==> src/rtl/alu_exec_ctrl.sv <==
// Execute-stage sequencer: reads operands from an 8x32 register file, drives the ALU
// and writes the captured result back; also supports immediate loads.
module alu_exec_ctrl #(
    parameter int NREG  = 8,
    parameter int WIDTH = 32
) (
    input  logic                    clk,
    input  logic                    rst,
    input  logic                    in_valid,
    output logic                    in_ready,
    input  logic                    in_load,
    input  logic [3:0]              in_op,
    input  logic [$clog2(NREG)-1:0] in_rd,
    input  logic [$clog2(NREG)-1:0] in_rs,
    input  logic [$clog2(NREG)-1:0] in_rt,
    input  logic [WIDTH-1:0]        in_imm,
    output logic [WIDTH-1:0]        alu_x,
    output logic [WIDTH-1:0]        alu_y,
    output logic [3:0]              alu_op,
    input  logic [WIDTH-1:0]        alu_z,
    input  logic                    alu_equal,
    input  logic                    alu_overflow,
    output logic                    done,
    output logic [2:0]              flags,
    input  logic [$clog2(NREG)-1:0] dbg_addr,
    output logic [WIDTH-1:0]        dbg_data
);

    localparam int AW = $clog2(NREG);

    typedef enum logic [2:0] {
        IDLE,
        LOAD,
        READ,
        EXEC,
        WB
    } state_t;

    state_t           state;
    logic [WIDTH-1:0] regs [NREG];
    logic [WIDTH-1:0] result_q;
    logic [WIDTH-1:0] imm_q;
    logic [3:0]       op_q;
    logic [AW-1:0]    rd_q;
    logic [AW-1:0]    rs_q;
    logic [AW-1:0]    rt_q;

    // r0 is never written and always reads as zero
    function automatic logic [WIDTH-1:0] rd_reg(input logic [AW-1:0] a);
        return (a == '0) ? '0 : regs[a];
    endfunction

    assign dbg_data = rd_reg(dbg_addr);

    always_ff @(posedge clk or posedge rst) begin
        if (rst) begin
            state    <= IDLE;
            in_ready <= 1'b1;
            done     <= 1'b0;
            alu_x    <= '0;
            alu_y    <= '0;
            alu_op   <= '0;
            flags    <= '0;
            result_q <= '0;
            imm_q    <= '0;
            op_q     <= '0;
            rd_q     <= '0;
            rs_q     <= '0;
            rt_q     <= '0;
            for (int i = 0; i < NREG; i++) begin
                regs[i] <= '0;
            end
        end else begin
            done <= 1'b0;
            unique case (state)
                IDLE: begin
                    if (in_valid) begin
                        imm_q    <= in_imm;
                        op_q     <= in_op;
                        rd_q     <= in_rd;
                        rs_q     <= in_rs;
                        rt_q     <= in_rt;
                        in_ready <= 1'b0;
                        if (in_load) begin
                            state <= LOAD;
                            done  <= 1'b1;
                        end else begin
                            state <= READ;
                        end
                    end
                end
                LOAD: begin
                    if (rd_q != '0) regs[rd_q] <= imm_q;
                    in_ready <= 1'b1;
                    state    <= IDLE;
                end
                READ: begin
                    alu_x  <= rd_reg(rs_q);
                    alu_y  <= rd_reg(rt_q);
                    alu_op <= op_q;
                    state  <= EXEC;
                end
                EXEC: begin
                    result_q <= alu_z;
                    flags    <= {alu_equal, alu_overflow, (alu_z == '0)};
                    done     <= 1'b1;
                    state    <= WB;
                end
                WB: begin
                    if (rd_q != '0) regs[rd_q] <= result_q;
                    in_ready <= 1'b1;
                    state    <= IDLE;
                end
                default: begin
                    in_ready <= 1'b1;
                    state    <= IDLE;
                end
            endcase
        end
    end

endmodule
==> config.mk <==
export PLATFORM = ihp-sg13g2
export DESIGN_NAME = alu_exec_ctrl
export DESIGN_NICKNAME = d
export VERILOG_FILES = /design/src/rtl/alu_exec_ctrl.sv
export SDC_FILE = /design/constraint.sdc
export NUM_CORES = 1
export LEC_CHECK = 0
export ABC_AREA = 1
export BUFFER_PORTS_ARGS = -buffer_cell sg13g2_buf_2
export CAP_MARGIN = 20
export CELL_PAD_IN_SITES_DETAIL_PLACEMENT = 2
export CELL_PAD_IN_SITES_GLOBAL_PLACEMENT = 2
export CORE_MARGIN = 22
export CORE_UTILIZATION = 35
export CTS_CLUSTER_SIZE = 6
export DETAILED_ROUTE_END_ITERATION = 6
export GPL_TIMING_DRIVEN = 0
export PLACE_DENSITY_LB_ADDON = 0.08
export SYNTH_ARGS = -nofsm -noshare
export SYNTH_HDL_FRONTEND = slang
export SYNTH_SLANG_ARGS = --single-unit
==> constraint.sdc <==
create_clock -name clk -period 7.4 [get_ports clk]
set_input_delay 0.74 -clock clk [delete_from_list [all_inputs] [get_ports clk]]
set_output_delay 0.74 -clock clk [all_outputs]
set_load 0.005 [all_outputs]
==> PnR_summary.wiki, run 1 <==
{| class="wikitable"
! Metric !! Value
|-
| Outcome || finished, violations left
|-
| Violated checks || fanout limit
|-
| Net count of the finished layout || 3924
|-
| Detailed Route Iter0 Violations || 1453
|-
| Total power density per cell area || 220 nW/um^2
|-
| Total number of yosys warnings || 1
|-
| Final period utilization || 42.2%
|-
| Via count of the first global-routing pass || 25290
|-
| Maximum clock skew at final layout || 47.6 ps
|-
| Largest net degree at the start of global routing || 17
|-
| Setup repair after global routing missed its margin || no
|-
| Starting density of the core || a little over a third
|-
| Layout cell share with drive strength beyond 1 || 19.5%
|-
| Internal power || about 7.3 mW
|-
| Area after detailed placement || 48200 sq um
|-
| Number of failing hold endpoints at the final stage || 0
|-
| Post-DP HPWL || 139000 um
|-
| DRC viols || 0
|-
| Number of max-fanout violations in the final report || 1
|-
| Worst Tran Pin Value || 641 ps
|-
| Crit path DAT || 2380 ps
|-
| Number of buffers between clock root and the deepest sink || 3
|-
| Number of nets produced by synthesis || 3390
|-
| Worst-path fanout max || 8
|-
| Post-synthesis sequential area ratio || 41.5%
|-
| Power dissipated by switching net loads || 4.08 mW
|-
| Root Buffer || buf_16
|-
| Global-route usage over all layers || 13.7%
|-
| Layout Cell Area excl Fill || 51800 sq um
|-
| Hold Path Class || reg2reg
|-
| Synthesized instance count || 3304
|-
| Reg-to-reg setup timing slack || 5220 ps
|-
| Total CTS buffers || 80
|-
| Cell type contributing the most total cell area after synthesis || dfrbpq_1
|-
| Clock Latency Late Sink || 370 ps
|-
| Gr ovfl total || 0
|-
| Average size of a mapped cell || 13.5 sq um
|-
| Buffers plus inverters on the worst setup path || 7
|-
| Number of clock sinks seen by CTS || 377
|-
| Port Buffers || between 150 and 200
|-
| Total count of max-transition violations in the final report || 0
|-
| Netlist Area Pre-Place || roughly 45000 sq um
|-
| Number of non-filler instances in the completed layout || 3838
|-
| Top cell type's share of synthesized area || between 40 and 50%
|-
| Type of the worst setup path || in2out
|-
| Cell type group with the largest total delay on the critical path || buffers and inverters
|-
| Top cells by area in the synthesized netlist || dfrbpq_1 41%, nand2_1 21%, buf_8 6.7%
|-
| Ordered list of cells on the worst path || buf_4 -> inv_2 -> buf_4 -> buf_1 -> buf_2 -> buf_1 -> nand2_1 -> nand3_1 -> a21oi_1 -> nand2b_1 -> buf_2
|-
| Well-tap cell count || 0
|-
| Setup Buffers After CTS || 0
|-
| Area overhead of the layout relative to synthesis || 16.4%
|-
| Core Footprint || 127000 sq um
|-
| Highest Clock Rate || between 0.3 and 0.4 GHz
|-
| Routed Antenna Nets || 0
|-
| Post-detailed-routing wire length || 169000 um
|-
| Slowest-stage cell, CP || buf_1
|-
| Rel. slew slack || 74.4%
|-
| Gate power share || between 40% and 50%
|-
| Ports || 191
|-
| Leakage power || roughly 4900 nW
|-
| Distinct cell type count after synthesis || 26
|-
| Initial antenna violation count || 1
|-
| Clock-pin slew reported for the worst setup and hold paths after clock tree synthesis || 20 ps
|-
| Minimum clock period after layout || 3120 ps
|-
| Number of buffers inserted by hold repair at cts || 0
|-
| First-pass iteration count of the detailed router || 6
|-
| DIE WIDTH || 401 um
|-
| Number of inserted diodes || 0
|-
| Most common cell after layout, fill and taps aside || nand2_1
|-
| Max-Cap Viols || 0
|-
| Drt via density || 6.17
|-
| Final hold slack || 288 ps
|-
| CP endpoint kind || output port
|-
| Routability congestion estimate || 0.495
|-
| Num rows || 94
|-
| Count of endpoints failing setup in the final report || 0
|-
| Max rail drop VDD || 7360 uV
|-
| H-tree depth || 4
|-
| Floorplan die area || 161000 sq um
|-
| Clock network power share || approximately a fifth
|-
| Global-route wire length before repair || 235000 um
|-
| Number of cells after detailed placement || 3756
|-
| Sw Share || between 30% and 40%
|-
| Mean routed wirelength per cell || 44.2 um
|-
| Stage delay of the slowest cell on the critical path || between 300 and 400 ps
|-
| Kind of start point of the critical path || primary input
|-
| Routed via count || approximately 24000
|-
| Top library cells by usage in the layout, fill and taps aside || 1300 x nand2_1, 377 x dfrbpq_1, 296 x o21ai_1
|-
| Seq cells post-synth || 377
|-
| Sequential Power Share || between 30% and 40%
|-
| CTS-repair resized insts || 0
|-
| TritonCTS clock tree || done
|-
| CP required || 6660 ps
|-
| Height of the die || 401 um
|}
==> layer usage <==
metal / GRT usage [%] / vias up / wire length, um
Metal1: - / 11500 / -
Metal2: 33.3 / 11618 / 87900
Metal3: 22.1 / 555 / 75900
Metal4: 0.471 / 6 / 5560
Metal5: 0 / - / 64
==> worst paths after layout <==
| check | from | to | depth (start not counted) |
|---|---|---|---|
| min reg2reg | alu_x[12] | alu_x[12] | 2 |
| max reg2reg | state[1] | alu_y[21] | 11 |
| max | dbg_addr[2] | dbg_data[19] | 11 |
| min | alu_x[12] | alu_x[12] | 2 |
| max in group asynchronous | rst | regs[4] | 6 |
| min in group asynchronous | rst | regs[30] | 4 |
==> synthesized netlist by cell type <==
master and number:
o21ai_1 296, inv_2 4, dfrbpq_1 377, nor3_1 1
and2_1 1, nor2_2 9, a21oi_1 70, nor3_2 1
inv_1 274, nand2_1 1300, nand3_1 72, a21oi_2 1
buf_8 126, nor2b_1 129, a22oi_1 33, buf_2 54
a221oi_1 1, nor2_1 177, buf_16 7, inv_4 4
nor4_1 3, buf_4 47, nand2b_1 33, mux2_1 41
nand2_2 226, buf_1 17
==> flip-flops by register name, summed over array words and instances (netlist names), 3 cells and up <==
| register | flops |
|---|---|
| alu_op | 4 |
| alu_x | 32 |
| alu_y | 32 |
| flags | 3 |
| imm_q | 32 |
| op_q | 4 |
| rd_q | 3 |
| regs | 224 |
| result_q | 32 |
| rs_q | 3 |
| rt_q | 3 |
| state | 3 |
==> cell type report <==
cell class / instances / area, sq um
timing repair buffer: 452 / 3620
inverter: 282 / 1560
clock inverter: 1 / 5.44
sequential: 377 / 18500
fill: 8813 / 74900
multi-input combinational: 2394 / 19900
buffer: 251 / 4580
clock buffer: 81 / 3670
==> power by group through the flow <==
stage                     logic (mW)  clock network [mW]  registers, mW
final                           4.77                2.38           4.26
after global routing            5.23                2.46           4.32
after CTS                       4.78                2.37           4.25
after detailed placement        4.75                   0           4.27
after global placement          4.33                   0           4.36
after floorplan                 2.90                   0           4.25
==> kinds of logic after synthesis <==
| group | Yosys count | synth area share, % |
|---|---|---|
| multiplexers | 41 | 1.67 |
| buffers and inverters | 533 | 13.8 |
| flip-flops | 377 | 41.5 |
| AO/OA/AOI/OAI | 401 | 8.32 |
| AND/OR/NAND/NOR | 1952 | 34.7 |
==> per-stage QoR <==
stage               TNS [ps]  util (%)  power (mW)  setup slack (ps)
global route               0      40.9        12.0              4170
detailed placement         0      38.0        9.02              4280
finish                     0      40.9        11.4              4280
global placement    -1225670      36.5        8.68             -3450
floorplan                  0         -        7.15               108
CTS                        0      40.9        11.4              4280
==> tightest hold or removal path, delay by kind of cell, from the launching register on <==
kind / cells / cell delay [ps]
DFF: 1 / 170
and+or+nand+nor: 2 / 80
Note: power is estimated with default switching activity, not from simulation.
==> run 2: changes to the inputs <==
--- a/config.mk
+++ b/config.mk
@@ -5,13 +5,13 @@
 export SDC_FILE = /design/constraint.sdc
 export NUM_CORES = 1
 export LEC_CHECK = 0
-export ABC_AREA = 1
+export ABC_AREA = 0
 export BUFFER_PORTS_ARGS = -buffer_cell sg13g2_buf_2
 export CAP_MARGIN = 20
 export CELL_PAD_IN_SITES_DETAIL_PLACEMENT = 2
 export CELL_PAD_IN_SITES_GLOBAL_PLACEMENT = 2
 export CORE_MARGIN = 22
-export CORE_UTILIZATION = 35
+export CORE_UTILIZATION = 40
 export CTS_CLUSTER_SIZE = 6
 export DETAILED_ROUTE_END_ITERATION = 6
 export GPL_TIMING_DRIVEN = 0
==> constraint.sdc (replaced) <==
create_clock -name clk -period 3.18 [get_ports clk]
set_input_delay 0.318 -clock clk [delete_from_list [all_inputs] [get_ports clk]]
set_output_delay 0.318 -clock clk [all_outputs]
set_load 0.005 [all_outputs]
==> PnR_summary.wiki, run 2 <==
{| class="wikitable"
! Metric !! Value
|-
| Outcome || finished, violations left (unchanged)
|-
| Violated checks || fanout limit (unchanged)
|-
| Cell type contributing the most total cell area after synthesis || dfrbpq_1 (unchanged)
|-
| Type of the worst setup path || in2out (unchanged)
|-
| Via count of the first global-routing pass || 18342 (was 25290)
|-
| Netlist Area Pre-Place || 37800 sq um (was 44500 sq um)
|-
| Average size of a mapped cell || 19.6 sq um (was 13.5 sq um)
|-
| Post-DP HPWL || 94600 um (was 139000 um)
|-
| Maximum clock skew at final layout || 11.1 ps (was 47.6 ps)
|-
| Sw Share || 30.0% (was 35.8%)
|-
| H-tree depth || 4 (unchanged)
|-
| Count of endpoints failing setup in the final report || 0 (unchanged)
|-
| Worst Tran Pin Value || 614 ps (was 641 ps)
|-
| Routed Antenna Nets || 0 (unchanged)
|-
| Leakage power || 3390 nW (was 4900 nW)
|-
| Leading cell type by number of instances after synthesis || mux2_1 (was nand2_1)
|-
| DIE WIDTH || 351 um (was 401 um)
|-
| Number of nets produced by synthesis || 2010 (was 3390)
|-
| Global-route wire length before repair || 167000 um (was 235000 um)
|-
| Most common cell after layout, fill and taps aside || mux2_1 (was nand2_1)
|-
| TritonCTS clock tree || done (unchanged)
|-
| Primary flip-flop cell chosen by synthesis mapping || dfrbpq_1 (unchanged)
|-
| Number of max-fanout violations in the final report || 1 (unchanged)
|-
| Distinct cell type count after synthesis || 29 (was 26)
|-
| Root Buffer || buf_16 (unchanged)
|-
| Top library cells by usage in the layout, fill and taps aside || 399 x mux2_1, 377 x dfrbpq_1, 285 x buf_2 (was 1300 x nand2_1, 377 x dfrbpq_1, 296 x o21ai_1)
|-
| Largest net degree at the start of global routing || 17 (unchanged)
|-
| Total number of yosys warnings || 1 (unchanged)
|-
| Post-synthesis sequential area ratio || 48.9% (was 41.5%)
|-
| Starting density of the core || 40.2% (was 35.1%)
|-
| Rel. slew slack || 75.5% (was 74.4%)
|-
| Final hold slack || 179 ps (was 288 ps)
|-
| Area overhead of the layout relative to synthesis || 18.3% (was 16.4%)
|-
| Net count of the finished layout || 2490 (was 3924)
|-
| Total CTS buffers || 80 (unchanged)
|-
| Drt via density || 6.99 (was 6.17)
|-
| Setup repair after global routing missed its margin || no (unchanged)
|-
| Max-Cap Viols || 0 (unchanged)
|-
| Number of failing hold endpoints at the final stage || 0 (unchanged)
|-
| Port Buffers || 188 (unchanged)
|-
| Clock-pin slew reported for the worst setup and hold paths after clock tree synthesis || 20 ps (about the same)
|-
| Top cells by area in the synthesized netlist || dfrbpq_1 49%, mux2_1 19%, a21oi_1 3.9% (was dfrbpq_1 41%, nand2_1 21%, buf_8 6.7%)
|-
| Routability congestion estimate || 0.523 (was 0.495)
|-
| Routed via count || 16809 (was 23679)
|-
| First-pass iteration count of the detailed router || 6 (unchanged)
|-
| Sequential Power Share || 42.7% (was 37.3%)
|-
| Well-tap cell count || 0 (unchanged)
|-
| CTS-repair resized insts || 0 (unchanged)
|-
| Number of buffers inserted by hold repair at cts || 0 (unchanged)
|-
| Worst-path fanout max || 8 (unchanged)
|-
| Mean routed wirelength per cell || 49.9 um (was 44.2 um)
|-
| Final period utilization || 90.1%
|-
| List of most frequent post-synthesis cells || 399 x mux2_1, 377 x dfrbpq_1, 161 x a21oi_1 (was 1300 x nand2_1, 377 x dfrbpq_1, 296 x o21ai_1)
|-
| Register bank with the most flops || regs (unchanged)
|-
| Setup TNS || 0 ps (unchanged)
|-
| Initial antenna violation count || 0 (was 1)
|-
| Minimum clock period after layout || 2870 ps
|-
| Number of inserted diodes || 0 (unchanged)
|-
| Number of flip-flops in the largest register || 224 (unchanged)
|-
| Synthesized instance count || 1924 (was 3304)
|-
| Total power density per cell area || 561 nW/um^2 (was 220 nW/um^2)
|-
| Highest Clock Rate || 0.349 GHz
|-
| Post-detailed-routing wire length || 120000 um (was 169000 um)
|-
| Metal4 WL || 1990 um (was 5560 um)
|-
| Hold Path Class || in2reg (was reg2reg)
|-
| Core Footprint || 94100 sq um (was 127000 sq um)
|-
| Kind of start point of the critical path || primary input (unchanged)
|-
| Clock network power share || 21.6% (was 20.9%)
|-
| Clock Latency Late Sink || 340 ps (was 370 ps)
|-
| Detailed-routed wire length on Metal3 || 59000 um (was 75900 um)
|-
| Global-route usage over all layers || 12.7% (was 13.7%)
|-
| Fillers || 5670 (was 8813)
|-
| Number of buffers between clock root and the deepest sink || 3 (unchanged)
|-
| Floorplan die area || 123000 sq um (was 161000 sq um)
|-
| Height of the die || 351 um (was 401 um)
|-
| Top cell type's share of synthesized area || 48.9% (was 41.5%)
|-
| Power dissipated by switching net loads || 7.51 mW (was 4.08 mW)
|-
| Detailed Route Iter0 Violations || 857 (was 1453)
|-
| CP required || 2860 ps (was 6660 ps)
|-
| Total count of max-transition violations in the final report || 0 (unchanged)
|-
| Setup Buffers After CTS || 0 (unchanged)
|-
| Crit path DAT || 2550 ps (was 2380 ps)
|-
| CP endpoint kind || output port (unchanged)
|-
| Layout cell share with drive strength beyond 1 || 18.3% (was 19.5%)
|-
| Gr ovfl total || 0 (unchanged)
|-
| Ports || 191 (unchanged)
|-
| Max rail drop VDD || 19600 uV (was 7360 uV)
|-
| Internal power || 17.5 mW (was 7.32 mW)
|-
| Gate power share || 35.7% (was 41.8%)
|-
| Number of clock sinks seen by CTS || 377 (unchanged)
|-
| Wl on Metal2 || 58800 um (was 87900 um)
|-
| DRC viols || 0 (unchanged)
|-
| Num rows || 81 (was 94)
|-
| Seq cells post-synth || 377 (unchanged)
|}
[run 2: cell types whose count changed after synthesis, moves of 111 or more]
cell     before  now
buf_8       126   15
o21ai_1     296  100
nand2_1    1300  149
mux2_1       41  399
nor2b_1     129   11
nand2_2     226   15
inv_1       274  101
[run 2: stage by stage]
step,utilization (%),instances,worst slack (ps),instance area (sq um),total power [mW]
3_3_place_gp,42.0,2112,-3.63,39500,19.0
2_1_floorplan,-,1924,1020,37800,16.1
6_report,47.5,2404,314,44700,25.1
3_5_place_dp,43.6,2322,381,41000,19.6
4_1_cts,47.5,2404,378,44700,25.1
5_1_grt,47.5,2404,255,44700,26.2
[run 2: kinds of logic after synthesis]
| kind of cell | share of synthesized area, % |
|---|---|
| AO/OA/AOI/OAI | 9.40 |
| XOR/XNOR | 0.0768 |
| buffers and inverters | 8.77 |
| flip-flops | 48.9 |
| multiplexers | 22.6 |
| AND/OR/NAND/NOR | 10.3 |
[run 2: path summary, 6_finish.rpt]
| kind | start | to | slack [ps] | cells past startpoint |
|---|---|---|---|---|
| min in group asynchronous | rst | regs[215] | 670 | 4 |
| worst max register to register | rt_q[0] | alu_y[3] | 1080 | 9 |
| max in group asynchronous | rst | result_q[8] | 1660 | 7 |
| worst min register to register | regs[71] | regs[71] | 310 | 2 |
| worst max-delay path | dbg_addr[2] | dbg_data[23] | 310 | 10 |
| worst min-delay path | in_imm[10] | imm_q[10] | 180 | 2 |
[run 2: area by class of cell]
cell class	instances	area [sq um]	area share (%)
clock buffers	81	3670	8.22
repair buffers	398	3230	7.22
clock inverters	1	5.44	0.0122
flip-flops and latches	377	18500	41.3
inverters	102	562	1.26
multi-input cells	1246	16000	35.8
plain buffers	199	2760	6.17
[run 2: layer usage]
metal / up-vias / share of wire, % / global-route usage, %
Metal5: - / 0.12 / 0
Metal4: 6 / 1.7 / 0.107
Metal3: 279 / 49 / 22.2
Metal2: 8407 / 49 / 28.9
Metal1: 8117 / - / -
[run 2: power groups by stage]
stage / logic, mW / clock network [mW] / registers, mW
final: 8.95 / 5.41 / 10.7
after CTS: 8.94 / 5.42 / 10.7
after floorplan: 5.78 / 0 / 10.4
after global placement: 8.28 / 0 / 10.7
after global routing: 9.66 / 5.61 / 10.9
after detailed placement: 8.87 / 0 / 10.7
[run 2: worst max-delay path: stages]
cell and delay [ps]:
buf_2 90, buf_4 140, buf_1 380, buf_4 250
buf_1 350, buf_1 250, buf_1 310, a221oi_1 150
a21oi_1 170, buf_2 130
==> run 3: changes to the inputs <==
--- a/config.mk
+++ b/config.mk
@@ -15,7 +15,7 @@
 export CTS_CLUSTER_SIZE = 6
 export DETAILED_ROUTE_END_ITERATION = 6
 export GPL_TIMING_DRIVEN = 0
-export PLACE_DENSITY_LB_ADDON = 0.08
+export PLACE_DENSITY_LB_ADDON = 0.12
 export SYNTH_ARGS = -nofsm -noshare
 export SYNTH_HDL_FRONTEND = slang
 export SYNTH_SLANG_ARGS = --single-unit
==> PnR_summary.wiki, run 3 (synthesized netlist as in run 2, its figures left out) <==
{| class="wikitable"
! Metric !! Value
|-
| Buffers plus inverters on the worst setup path || 8 (unchanged)
|-
| Final hold slack || 179 ps (about the same)
|-
| Crit path DAT || 2570 ps (was 2550 ps)
|-
| Global-route wire length before repair || 167000 um (about the same)
|-
| Setup repair after global routing missed its margin || no (unchanged)
|-
| Reg-to-reg setup timing slack || 1130 ps (was 1080 ps)
|-
| Outcome || finished, violations left (unchanged)
|-
| Layout cell share with drive strength beyond 1 || 18.3% (about the same)
|-
| Leakage power || 3390 nW (about the same)
|-
| Layout Cell Area excl Fill || 44700 sq um (about the same)
|-
| Routed Antenna Nets || 0 (unchanged)
|-
| Worst Tran Pin Value || 530 ps (was 614 ps)
|-
| Count of cell instances traversed by the critical path || 10 (unchanged)
|-
| Largest net degree at the start of global routing || 17 (unchanged)
|-
| Setup TNS || 0 ps (unchanged)
|-
| Worst Reg-to-Reg Cells || 9 (unchanged)
|-
| Number of flip-flops in the largest register || 224 (unchanged)
|-
| Max-Cap Viols || 0 (unchanged)
|-
| Type of the worst setup path || in2out (unchanged)
|-
| Initial antenna violation count || 0 (unchanged)
|-
| Stage delay of the slowest cell on the critical path || 390 ps (was 380 ps)
|-
| Well-tap cell count || 0 (unchanged)
|-
| TritonCTS clock tree || done (unchanged)
|-
| Total count of max-transition violations in the final report || 0 (unchanged)
|-
| Detailed-routed wire length on Metal3 || 59600 um (was 59000 um)
|-
| Maximum clock skew at final layout || 11.7 ps (was 11.1 ps)
|-
| Area after detailed placement || 41000 sq um (about the same)
|-
| Number of buffers inserted by hold repair at cts || 0 (unchanged)
|-
| Number of buffers between clock root and the deepest sink || 3 (unchanged)
|-
| Ordered list of cells on the worst path || buf_2 -> buf_4 -> buf_1 -> buf_4 -> buf_1 -> buf_1 -> buf_1 -> a221oi_1 -> a21oi_1 -> buf_2 (unchanged)
|-
| Routed via count || 16933 (was 16809)
|-
| Detailed Route Iter0 Violations || 1006 (was 857)
|-
| CTS-repair resized insts || 0 (unchanged)
|-
| Overall power consumption || 25.1 mW (about the same)
|-
| Num rows || 81 (unchanged)
|-
| Hold Path Class || in2reg (unchanged)
|-
| Most common cell after layout, fill and taps aside || mux2_1 (unchanged)
|-
| Top library cells by usage in the layout, fill and taps aside || 399 x mux2_1, 377 x dfrbpq_1, 285 x buf_2 (unchanged)
|-
| Wl on Metal2 || 58000 um (was 58800 um)
|-
| Post-DP HPWL || 94200 um (was 94600 um)
|-
| DRC viols || 0 (unchanged)
|-
| Violated checks || fanout limit (unchanged)
|-
| Max rail drop VDD || 15000 uV (was 19600 uV)
|-
| First-pass iteration count of the detailed router || 5 (was 6)
|-
| Port Buffers || 188 (unchanged)
|-
| CP required || 2860 ps (about the same)
|-
| Drt via density || 7.04 (was 6.99)
|-
| Number of max-fanout violations in the final report || 1 (unchanged)
|-
| Post-detailed-routing wire length || 120000 um (about the same)
|-
| Metal4 WL || 2630 um (was 1990 um)
|-
| Via count of the first global-routing pass || 18433 (was 18342)
|-
| CP endpoint kind || output port (unchanged)
|-
| Mean routed wirelength per cell || 50.0 um (was 49.9 um)
|-
| Gr ovfl total || 0 (unchanged)
|-
| Area overhead of the layout relative to synthesis || 18.3% (about the same)
|-
| Library cell appearing most often on the critical path || buf_1 (unchanged)
|-
| Clock-pin slew reported for the worst setup and hold paths after clock tree synthesis || 20 ps (about the same)
|-
| Minimum clock period after layout || 2890 ps (was 2870 ps)
|-
| Slowest-stage cell, CP || buf_1 (unchanged)
|-
| Highest Clock Rate || 0.346 GHz (was 0.349 GHz)
|-
| Starting density of the core || 40.2% (unchanged)
|-
| Total CTS buffers || 80 (unchanged)
|-
| Number of inserted diodes || 0 (unchanged)
|-
| Root Buffer || buf_16 (unchanged)
|-
| Final period utilization || 90.8% (was 90.1%)
|-
| Cell type group with the largest total delay on the critical path || buffers and inverters (unchanged)
|-
| Worst hold path cell count || 2 (unchanged)
|-
| Setup Buffers After CTS || 0 (unchanged)
|-
| Global-route usage over all layers || 12.6% (was 12.7%)
|-
| Net count of the finished layout || 2491 (was 2490)
|-
| Worst-path fanout max || 8 (unchanged)
|-
| Core Footprint || 94100 sq um (unchanged)
|-
| Total power density per cell area || 561 nW/um^2 (about the same)
|-
| DIE WIDTH || 351 um (unchanged)
|-
| Register bank with the most flops || regs (unchanged)
|-
| Clock Latency Late Sink || 340 ps (about the same)
|-
| Floorplan die area || 123000 sq um (unchanged)
|-
| Number of clock sinks seen by CTS || 377 (unchanged)
|-
| Rel. slew slack || 78.9% (was 75.5%)
|-
| Ports || 191 (unchanged)
|-
| Number of failing hold endpoints at the final stage || 0 (unchanged)
|-
| Count of endpoints failing setup in the final report || 0 (unchanged)
|-
| Routability congestion estimate || 0.542 (was 0.523)
|-
| Height of the die || 351 um (unchanged)
|-
| Kind of start point of the critical path || primary input (unchanged)
|-
| H-tree depth || 4 (unchanged)
|}
[run 3: metrics by stage]
step	utilization [%]	std cells	setup slack, ps
5_1_grt	47.5	2405	208
2_1_floorplan	-	1924	1020
4_1_cts	47.5	2405	329
3_3_place_gp	42.0	2112	-154
6_report	47.5	2405	291
3_5_place_dp	43.6	2323	330
[run 3: worst paths after layout]
kind | start | to
min reg2reg | regs[75] | regs[75]
max | dbg_addr[2] | dbg_data[2]
min | in_imm[9] | imm_q[9]
max in group asynchronous | rst | imm_q[19]
min in group asynchronous | rst | regs[80]
max reg2reg | rt_q[0] | alu_y[3]
[run 3: power by group]
part           switching [mW]  internal [mW]  total, mW
Sequential               1.17           9.53       10.7
Combinational            4.67           4.32       8.98
Clock                    1.71           3.69       5.41
Total                    7.55           17.5       25.1
[run 3: metal layers]
metal   share of wire (%)  global-route usage [%]  vias to the layer above
Metal5              0.067                       0                        -
Metal4                2.2                   0.124                        4
Metal2                 48                    28.5                     8511
Metal3                 50                    22.5                      318
Metal1                  -                       -                     8100
[run 3: final cells by class]
class                      instances  area, sq um
fill                            5705        49300
clock inverter                     1         5.44
timing repair buffer             399         3240
multi-input combinational       1246        16000
clock buffer                      81         3670
buffer                           199         2760
sequential                       377        18500
inverter                         102          562
